[config.mk]
export PLATFORM = ihp-sg13g2
export DESIGN_NAME = uart_rx_byte
export DESIGN_NICKNAME = d
export VERILOG_FILES = /design/src/rtl/uart_rx_byte.sv
export SDC_FILE = /design/constraint.sdc
export NUM_CORES = 1
export LEC_CHECK = 0
export BUFFER_PORTS_ARGS = -buffer_cell sg13g2_buf_2
export CAP_MARGIN = 0
export CORE_ASPECT_RATIO = 0.7
export CORE_MARGIN = 18
export CORE_UTILIZATION = 47
export CTS_BUF_LIST = sg13g2_buf_8
export DETAILED_ROUTE_END_ITERATION = 8
export GPL_TIMING_DRIVEN = 0
export HOLD_SLACK_MARGIN = 0.03
export PLACE_DENSITY = 0.76
export SYNTH_ARGS = -nofsm -noshare
export SYNTH_HDL_FRONTEND = slang
export SYNTH_SLANG_ARGS = --single-unit
export TNS_END_PERCENT = 1
[constraint.sdc]
create_clock -name clk -period 1.54 [get_ports clk]
set_input_delay 0.462 -clock clk [delete_from_list [all_inputs] [get_ports clk]]
set_output_delay 0.462 -clock clk [all_outputs]
set_load 0.01 [all_outputs]
[src/rtl/uart_rx_byte.sv]
// ---------------------------------------------------------------------------
// uart_rx_byte
//   8N1 UART receiver. Synchronises the asynchronous rx pin, qualifies the
//   start bit at its centre, samples each data bit at its centre (LSB first),
//   checks the stop bit and hands each byte downstream on a valid/ready pair.
//   Framing errors and overruns are reported as single-cycle pulses.
//
// Parameters
//   CLKS_PER_BIT  clk cycles per serial bit (>= 4)
//
// Ports
//   clk        in   1  system clock, rising edge
//   rst        in   1  synchronous, active-high reset
//   rx         in   1  asynchronous serial input, idle high
//   rx_data    out  8  received byte, held while rx_valid && !rx_ready
//   rx_valid   out  1  rx_data holds an unconsumed byte
//   rx_ready   in   1  consumer accepts rx_data when rx_valid is high
//   frame_err  out  1  one-cycle pulse: stop bit sampled low
//   overrun    out  1  one-cycle pulse: byte dropped, previous one unconsumed
// ---------------------------------------------------------------------------
module uart_rx_byte #(
    parameter int unsigned CLKS_PER_BIT = 1302
) (
    input  logic       clk,
    input  logic       rst,
    input  logic       rx,
    output logic [7:0] rx_data,
    output logic       rx_valid,
    input  logic       rx_ready,
    output logic       frame_err,
    output logic       overrun
);

    localparam int unsigned CntW = $clog2(CLKS_PER_BIT);
    localparam int unsigned Half = CLKS_PER_BIT / 2;
    localparam logic [CntW-1:0] BitLast  = CntW'(CLKS_PER_BIT - 1);
    localparam logic [CntW-1:0] HalfLast = CntW'(Half - 1);

    typedef enum logic [2:0] {
        StIdle,
        StStart,
        StData,
        StStop,
        StBreak
    } state_e;

    // Two-flop synchroniser; reset high so reset never looks like a start bit.
    logic rx_meta_q;
    logic rxs_q;

    state_e          state_q, state_d;
    logic [CntW-1:0] cnt_q, cnt_d;
    logic [2:0]      bit_idx_q, bit_idx_d;
    logic [7:0]      shreg_q, shreg_d;

    logic [7:0] rx_data_q, rx_data_d;
    logic       rx_valid_q, rx_valid_d;
    logic       frame_err_q, frame_err_d;
    logic       overrun_q, overrun_d;

    logic byte_done;
    logic stop_bad;
    logic handshake;

    // -----------------------------------------------------------------------
    // Receive FSM: next state
    // -----------------------------------------------------------------------
    always_comb begin
        state_d   = state_q;
        cnt_d     = cnt_q;
        bit_idx_d = bit_idx_q;
        shreg_d   = shreg_q;
        byte_done = 1'b0;
        stop_bad  = 1'b0;

        unique case (state_q)
            StIdle: begin
                if (!rxs_q) begin
                    state_d = StStart;
                    cnt_d   = '0;
                end
            end

            // Re-check the line half a bit in; a high level means a glitch.
            StStart: begin
                if (cnt_q == HalfLast) begin
                    cnt_d = '0;
                    if (rxs_q) begin
                        state_d = StIdle;
                    end else begin
                        state_d   = StData;
                        bit_idx_d = '0;
                    end
                end else begin
                    cnt_d = cnt_q + 1'b1;
                end
            end

            // Right shift so the first (LSB) bit ends up in shreg[0].
            StData: begin
                if (cnt_q == BitLast) begin
                    cnt_d     = '0;
                    shreg_d   = {rxs_q, shreg_q[7:1]};
                    bit_idx_d = bit_idx_q + 3'd1;
                    if (bit_idx_q == 3'd7) begin
                        state_d = StStop;
                    end
                end else begin
                    cnt_d = cnt_q + 1'b1;
                end
            end

            StStop: begin
                if (cnt_q == BitLast) begin
                    cnt_d = '0;
                    if (rxs_q) begin
                        byte_done = 1'b1;
                        state_d   = StIdle;
                    end else begin
                        stop_bad = 1'b1;
                        state_d  = StBreak;
                    end
                end else begin
                    cnt_d = cnt_q + 1'b1;
                end
            end

            // Hold off until the line idles so a long low is not re-read as data.
            StBreak: begin
                if (rxs_q) begin
                    state_d = StIdle;
                end
            end

            default: begin
                state_d = StIdle;
            end
        endcase
    end

    // -----------------------------------------------------------------------
    // Output holding register and error pulses
    // -----------------------------------------------------------------------
    assign handshake = rx_valid_q && rx_ready;

    always_comb begin
        rx_data_d   = rx_data_q;
        rx_valid_d  = rx_valid_q;
        frame_err_d = stop_bad;
        overrun_d   = 1'b0;

        if (byte_done) begin
            // A consume in the same cycle frees the slot for the new byte.
            if (!rx_valid_q || handshake) begin
                rx_data_d  = shreg_q;
                rx_valid_d = 1'b1;
            end else begin
                overrun_d = 1'b1;
            end
        end else if (handshake) begin
            rx_valid_d = 1'b0;
        end
    end

    // -----------------------------------------------------------------------
    // State registers
    // -----------------------------------------------------------------------
    always_ff @(posedge clk) begin
        if (rst) begin
            rx_meta_q   <= 1'b1;
            rxs_q       <= 1'b1;
            state_q     <= StIdle;
            cnt_q       <= '0;
            bit_idx_q   <= '0;
            shreg_q     <= '0;
            rx_data_q   <= '0;
            rx_valid_q  <= 1'b0;
            frame_err_q <= 1'b0;
            overrun_q   <= 1'b0;
        end else begin
            rx_meta_q   <= rx;
            rxs_q       <= rx_meta_q;
            state_q     <= state_d;
            cnt_q       <= cnt_d;
            bit_idx_q   <= bit_idx_d;
            shreg_q     <= shreg_d;
            rx_data_q   <= rx_data_d;
            rx_valid_q  <= rx_valid_d;
            frame_err_q <= frame_err_d;
            overrun_q   <= overrun_d;
        end
    end

    assign rx_data   = rx_data_q;
    assign rx_valid  = rx_valid_q;
    assign frame_err = frame_err_q;
    assign overrun   = overrun_q;

endmodule

* Yosys cells after proc, flatten, opt, wreduce, memory -nomap -nowiden *
Cells that the tools add are included.

storage, ports and cells
  bits in registers = 38
  output and inout port bits = 11
  logic and storage cells = 71

cells by class
  add/subtract/negate cells = 2
  eq/ne operators = 15
  muxes and demuxes = 25
  bitwise logic cells = 3
  reduce and logical (&&, ||, !) cells = 16

operators by type and width
  kind                                             number
  2-to-1 mux 11 bit                                3
  one-hot mux 11 bit (3 select lines)              1
  2-to-1 mux 3 bit                                 10
  one-hot mux 3 bit (5 select lines)               1
  != test 2 bit, second input constant             7
  adder 11 x 1 -> 11 bit, second input constant    1
  == test 11 x 10 -> 1 bit, second input constant  1
  == test 11 bit, second input constant            1
  2-to-1 mux 1 bit                                 8
  AND reduction 2 bit                              4
  == test 3 x 2 -> 1 bit, second input constant    2
  == test 3 bit, second input constant             2
  one-hot mux 3 bit (2 select lines)               1
  AND reduction 6 bit                              1
  AND reduction 4 bit                              1
  nonzero test 2 bit                               2
  OR reduction 2 bit                               2
  adder 3 x 1 -> 3 bit, second input constant      1
  == test 3 x 1 -> 1 bit, second input constant    1
  logical NOT 3 bit                                1
  NOT 1 bit                                        3
  nonzero test 3 bit                               1
  OR reduction 3 bit                               1
  2-to-1 mux 2 bit                                 1
  other kinds (4)                                  4

* Depth between registers and ports, before layout *
Gate-level depths: netlist of run 1.

  depth in word-level cells = 5
  mapped depth = 8
  mapped depth without buffers = 5

* Least setup slack after synthesis of run 1 *
Ideal clock, no wire load.

  kind = register -> register
  from = reg cnt_q[5]
  to = reg shreg_q[7]
  setup time = 126 ps
  arrival = 1080 ps
  data required time = 1414 ps
  path slack = 334 ps
  cell stages (with the launch flop) = 8
  period minus slack after synthesis = 1206 ps
  path through = dfrbpq_1 > or2_1 > nor4_2 > and4_1 > buf_2 > buf_8 > nand2_1 > a21oi_1

between the ends
  longest elaborated chain between the ends = 2

RTL lines
  item                                  RTL line  source
  start: declaration                    52        logic [CntW-1:0] cnt_q, cnt_d;
  start signal: assignment              184       cnt_q <= cnt_d;
  == test 11 bit                        101       if (cnt_q == BitLast) begin
  AND reduction 2 bit (no source line)  -
  end signal: assignment                186       shreg_q <= shreg_d;
  end: declaration                      54        logic [7:0] shreg_q, shreg_d;

No other way between the ends.
A chain may end at the register's enable or synchronous reset.

* Worst setup path after layout of run 1 *
  from = reg cnt_q[8]
  to = reg shreg_q[7]

Same word-level chain as after synthesis.

==> flow_metrics.py, run 1 <==
metrics = {
    "clocking": {
        "ctsLongestPathBuffers": 2,
        "htree_levels": 3,
        "clock-sinks": 38,
        "clockRootBuffer": "buf_8",
        "cts_hold_buffers": 0,
        "cts_tree": "built",
        "insertion_delay_ns": 0.17,
        "clk_pin_slew_worst_paths_ns": 0.03,
        "cts_buffers": 9,
    },
    "placed_design": {
        "preCtsSetupSlack_ns": -0.0497,
        "dpl-instance-area_um2": 4010,
        "dp_cells": 271,
        "place_congestion": 0.453,
        "hpwl_mm": 4.35,
        "io_buffers": 14,
    },
    "sta": {
        "fin_setup_tns_ns": 0,
        "rsz0062_at_grt": "false",
        "max_freq_ghz": 0.717,
        "whs_ns": 0.280,
        "hold_viol": 0,
        "fin_crit_sh_pct": 90.6,
        "setup_viol": 0,
        "fin_skew_ns": 0.00159,
        "max_slew_margin_pct": 89.6,
        "fin_ws_ns": 0.145,
        "tightest_slew_ns": 0.261,
        "drv_fanout": 0,
        "maxSlewViolCount": 0,
        "period_needed_ns": 1.39,
    },
    "route": {
        "drc": 0,
        "wl_per_cell_um": 19.9,
        "vias": 1587,
        "drtIter0Drc": 134,
        "ant_nets": 0,
        "first_pass_iters": 4,
        "vias_per_cell": 5.59,
        "wl_mm": 5.65,
    },
    "synth": {
        "syn_area_um2": 3560,
        "ys_types": 30,
        "syn_area_per_cell_um2": 16.8,
        "ys_ff_latch": 38,
        "ys_warn_count": 1,
        "synthCells": 212,
        "yosysSeqAreaShare_pct": 52.3,
    },
    "final_layout": {
        "area.growth.synth_to_final_pct": 20.0,
        "finalInstanceArea_um2": 4270,
        "num-fill-cells": 397,
        "utilization_pct": 57.4,
        "antenna_cells": 0,
        "drive_above_1_share_pct": 11.6,
        "final_cell_mix": "tiehi, dfrbpq_1, nand2_1",
        "final_cells": 284,
        "final_common_cell": "tiehi",
        "nets": 288,
    },
    "worst_hold_path": {
        "whs_path_depth": 1,
        "min-delay-start": "rx_meta_q",
        "min_path_type": "reg -> reg",
    },
    "setup_path": {
        "required_ns": 1.58,
        "max_stage_delay_ns": 0.23,
        "path_depth": 9,
        "critPathBufInv": 4,
        "critPathLaunch": "cnt_q[8]",
        "critPathSlowestCell": "dfrbpq_1",
        "cp.arrival_ns": 1.44,
        "cp_cell_sequence": "nand2b_1, nor4_2, buf_4, and4_1, buf_2, buf_8, buf_2, nand2_1, a21oi_1",
        "r2r_slack_ns": 0.15,
        "start_kind": "flop",
        "rr_startpoint": "cnt_q[8]",
        "ff2ff_path_depth": 9,
        "worst-path-max-fanout": 8,
        "cp_top_family": "simple AND/OR/NAND/NOR gates",
        "endpoint_kind": "flop",
        "crit_type": "reg -> reg",
        "crit_path_frequent_cell": "buf_2",
    },
    "global_route": {
        "grt_overflow": 0,
        "grt_pass1_wl_mm": 9.62,
        "antenna_found_initial": 0,
        "grtUsageTotal_pct": 5.64,
        "grt_max_degree": 9,
        "grt_pass1_vias": 1669,
    },
    "floorplanning": {
        "core_um2": 7450,
        "row_count": 19,
        "die-height_um": 109,
        "initial_core_util_pct": 47.8,
        "dieArea_um2": 15200,
        "taps": 0,
        "fp.dieW_um": 140,
        "io_pins": 15,
    },
    "power_and_ir_drop": {
        "powerDensity_nw_per_um2": 486,
        "p_total_mw": 2.08,
        "p_leak_nw": 219,
        "peakVddDrop_v": 0.00465,
    },
    "outcome": {
        "outcome": "complete, no violations",
    },
    "job": {
        "drv_cap": 0,
    },
}
==> registers in the layout, indices dropped and copies added, names as in the netlist <==
name       flops
cnt_q         11
rx_data        8
shreg_q        8
bit_idx_q      3
state_q        3
frame_err      1
overrun        1
rx_meta_q      1
rx_valid       1
rxs_q          1
==> cell type report <==
class | count | area [um^2] | area share [%]
Timing Repair Buffer | 24 | 216 | 5.06
Multi-Input combinational cell | 155 | 1550 | 36.3
Clock buffer | 9 | 212 | 4.97
Sequential cell | 38 | 1860 | 43.6
Buffer | 9 | 90.7 | 2.12
Tie cell | 38 | 276 | 6.46
Clock inverter | 2 | 10.9 | 0.255
Inverter | 9 | 50.8 | 1.19
==> final timing paths <==
check                to
max reg2reg  shreg_q[7]
min               rxs_q
max          shreg_q[7]
min reg2reg       rxs_q
==> worst reg2reg max path, stage delays in order (launching register included) <==
cell and delay [ns]:
dfrbpq_1 0.23, nand2b_1 0.09, nor4_2 0.18, buf_4 0.15, and4_1 0.15, buf_2 0.11
buf_8 0.09, buf_2 0.11, nand2_1 0.07, a21oi_1 0.08
==> repair_timing <==
action,4_1_cts,5_1_grt
setup endpoints to repair,6,6
gates resized for setup,3,4
endpoints found under the hold margin,0,0
cloned,0,0
setup buffers,0,2
pin swaps,0,1
==> synth_stat cells <==
cell type  instances  area [um^2]
and3_1             1         12.7
a22oi_1            3         32.5
nor2b_1            3         27.2
or2_1              6         54.4
nor2_1            17          123
mux2_1             8          145
buf_4              1         14.5
a21o_1             3         38.1
nor4_2             1         21.8
xor2_1             3         43.5
nand4_1            6         65.3
and2_1            11         99.8
a21oi_1           15          136
nor4_1             6         65.3
nand2_2            1         10.9
dfrbpq_1          38         1860
nand3_1            6         54.4
o21ai_1            9         81.6
buf_2              1         9.07
nor3_1             7         63.5
inv_1              9         49.0
nand2b_1          12          109
and4_1             4         58.1
buf_1              6         43.5
a221oi_1           3         43.5
nand3b_1           2         25.4
xnor2_1            5         72.6
nand2_1           23          167
tiehi              1         7.26
buf_8              1         23.6
==> cell families after synthesis <==
| group | after synthesis | share of synthesized area [%] |
|---|---|---|
| simple gates | 106 | 26.9 |
| mux | 8 | 4.08 |
| compound gates | 33 | 9.32 |
| flops | 38 | 52.3 |
| buf+inv | 18 | 3.92 |
| other cells | 1 | 0.204 |
| xor+xnor | 8 | 3.26 |
==> layer usage <==
metal | track usage, % | vias to the layer above | wire (um)
Metal1 | - | 869 | -
Metal2 | 13.2 | 706 | 2870
Metal3 | 9.69 | 12 | 2720
Metal4 | 0 | 0 | 57
Metal5 | 0 | - | 0
==> power breakdown <==
group / internal, mW / switching [mW]
Clock: 0.432 / 0.250
Combinational: 0.0142 / 0.0377
Sequential: 1.34 / 0.00405
Total: 1.78 / 0.291
No activity file was read; power rests on OpenSTA's default activity.
==> inputs of run 2 (changes only) <==
Settings changed: CORE_UTILIZATION 47 to 55, PLACE_DENSITY 0.76 to 0.85.
==> flow_metrics.py, run 2 (same netlist as run 1, synthesis figures left out) <==
metrics = {
    "setup_path": {
        "max_stage_delay_ns": 0.23,
        "ff2ff_path_depth": 8,
        "critPathLaunch": "cnt_q[8]",
        "crit_path_frequent_cell": "buf_4",
        "endpoint_kind": "flop",
        "cp_cell_sequence": "nand2b_1, nor4_2, buf_4, buf_1, nand4_1, buf_4, mux2_1, and2_1",
        "critPathSlowestCell": "dfrbpq_1",
        "rr_startpoint": "cnt_q[8]",
        "required_ns": 1.59,
        "start_kind": "flop",
        "worst-path-max-fanout": 8,
        "crit_type": "reg -> reg",
        "cp.arrival_ns": 1.48,
    },
    "sta": {
        "tightest_slew_ns": 0.257,
        "setup_viol": 0,
        "fin_ws_ns": 0.113,
        "drv_fanout": 0,
        "maxSlewViolCount": 0,
        "fin_skew_ns": 0.00361,
        "fin_crit_sh_pct": 92.7,
        "fin_setup_tns_ns": 0,
        "whs_ns": 0.289,
        "rsz0062_at_grt": "false",
        "period_needed_ns": 1.43,
        "max_freq_ghz": 0.701,
        "max_slew_margin_pct": 89.8,
        "hold_viol": 0,
    },
    "final_layout": {
        "drive_above_1_share_pct": 11.6,
        "final_cell_mix": "tiehi, dfrbpq_1, nand2_1",
        "antenna_cells": 0,
        "largest_reg_flops": 11,
        "area.growth.synth_to_final_pct": 20.0,
        "nets": 288,
        "final_common_cell": "tiehi",
        "num-fill-cells": 297,
        "regMostFlops": "cnt_q",
    },
    "route": {
        "vias_per_cell": 5.82,
        "first_pass_iters": 4,
        "dr_wl_metal3_mm": 2.72,
        "ant_nets": 0,
        "route.metal4.wl_um": 228,
        "drc": 0,
        "wl_mm": 6.00,
        "drtIter0Drc": 157,
        "wirelength_metal2_mm": 3.05,
        "vias": 1653,
        "wl_per_cell_um": 21.1,
    },
    "global_route": {
        "grt_pass1_wl_mm": 9.92,
        "grt_pass1_vias": 1695,
        "grtUsageTotal_pct": 6.44,
        "antenna_found_initial": 0,
        "grt_max_degree": 9,
        "grt_overflow": 0,
    },
    "clocking": {
        "clk_pin_slew_worst_paths_ns": 0.03,
        "cts_hold_buffers": 0,
        "clockRootBuffer": "buf_8",
        "ctsLongestPathBuffers": 2,
        "htree_levels": 3,
        "cts_tree": "built",
        "insertion_delay_ns": 0.17,
        "cts_buffers": 9,
        "clock-sinks": 38,
    },
    "placed_design": {
        "io_buffers": 14,
        "hpwl_mm": 4.45,
        "place_congestion": 0.454,
        "preCtsSetupSlack_ns": -0.0591,
    },
    "power_and_ir_drop": {
        "p_leak_nw": 137,
        "powerDensity_nw_per_um2": 490,
        "peakVddDrop_v": 0.00387,
        "p_total_mw": 2.09,
    },
    "worst_hold_path": {
        "min_path_type": "reg -> reg",
        "min-delay-start": "rx_meta_q",
        "whs_path_depth": 1,
    },
    "floorplanning": {
        "dieArea_um2": 13700,
        "row_count": 17,
        "taps": 0,
        "core_um2": 6140,
        "io_pins": 15,
        "fp.dieW_um": 132,
        "die-height_um": 103,
        "initial_core_util_pct": 58.0,
    },
    "job": {
        "drv_cap": 0,
    },
    "outcome": {
        "outcome": "complete, no violations",
    },
}
## run 2: cell counts in the layout (fill, tap and decap cells not counted)
No cell type changed its count.
## run 2: power by group
group,internal (mW),switching [mW]
Sequential,1.34,0.00414
Combinational,0.0142,0.0391
Clock,0.432,0.266
Total,1.78,0.309
## run 2: metal layers
layer | up-vias | part of all wire [%] | GRT usage (%)
Metal2 | 720 | 51 | 16.1
Metal1 | 872 | - | -
Metal3 | 61 | 45 | 10.4
Metal5 | - | 0 | 0
Metal4 | 0 | 3.8 | 0
## run 2: through the flow
| step | utilization (%) | cells | instance area (um^2) |
|---|---|---|---|
| floorplan | - | 249 | 3830 |
| global placement | 64.4 | 263 | 3960 |
| detailed placement | 65.4 | 271 | 4010 |
| CTS | 69.1 | 282 | 4240 |
| global route | 69.6 | 284 | 4270 |
| finish | 69.6 | 284 | 4270 |
## run 2: final timing paths
kind,end,slack (ns)
hold / removal,rxs_q,0.29
setup / recovery,rx_data[6],0.11
setup reg to reg,rx_data[6],0.11
hold reg to reg,rxs_q,0.29
## run 2: cell type report
cell class              count  area (um^2)  share of cell area, %
flip-flops and latches     38         1860                   43.6
tie cells                  38          276                   6.46
repair buffers             24          216                   5.06
inverters                   9         50.8                   1.19
multi-input cells         155         1550                   36.3
clock buffers               9          212                   4.97
clock inverters             2         10.9                  0.255
plain buffers               9         90.7                   2.12
## run 2: worst max-delay path, delay by kind of cell, from the launching register on
family | cells | cell delay, ns
multiplexers | 1 | 0.15
flip-flops | 1 | 0.23
AND/OR/NAND/NOR | 4 | 0.50
buffers and inverters | 3 | 0.42
## run 2: timing repair
action	CTS	global route
pin swaps	0	1
endpoints found under the setup margin	6	10
setup buffers	0	2
gates resized for setup	3	4
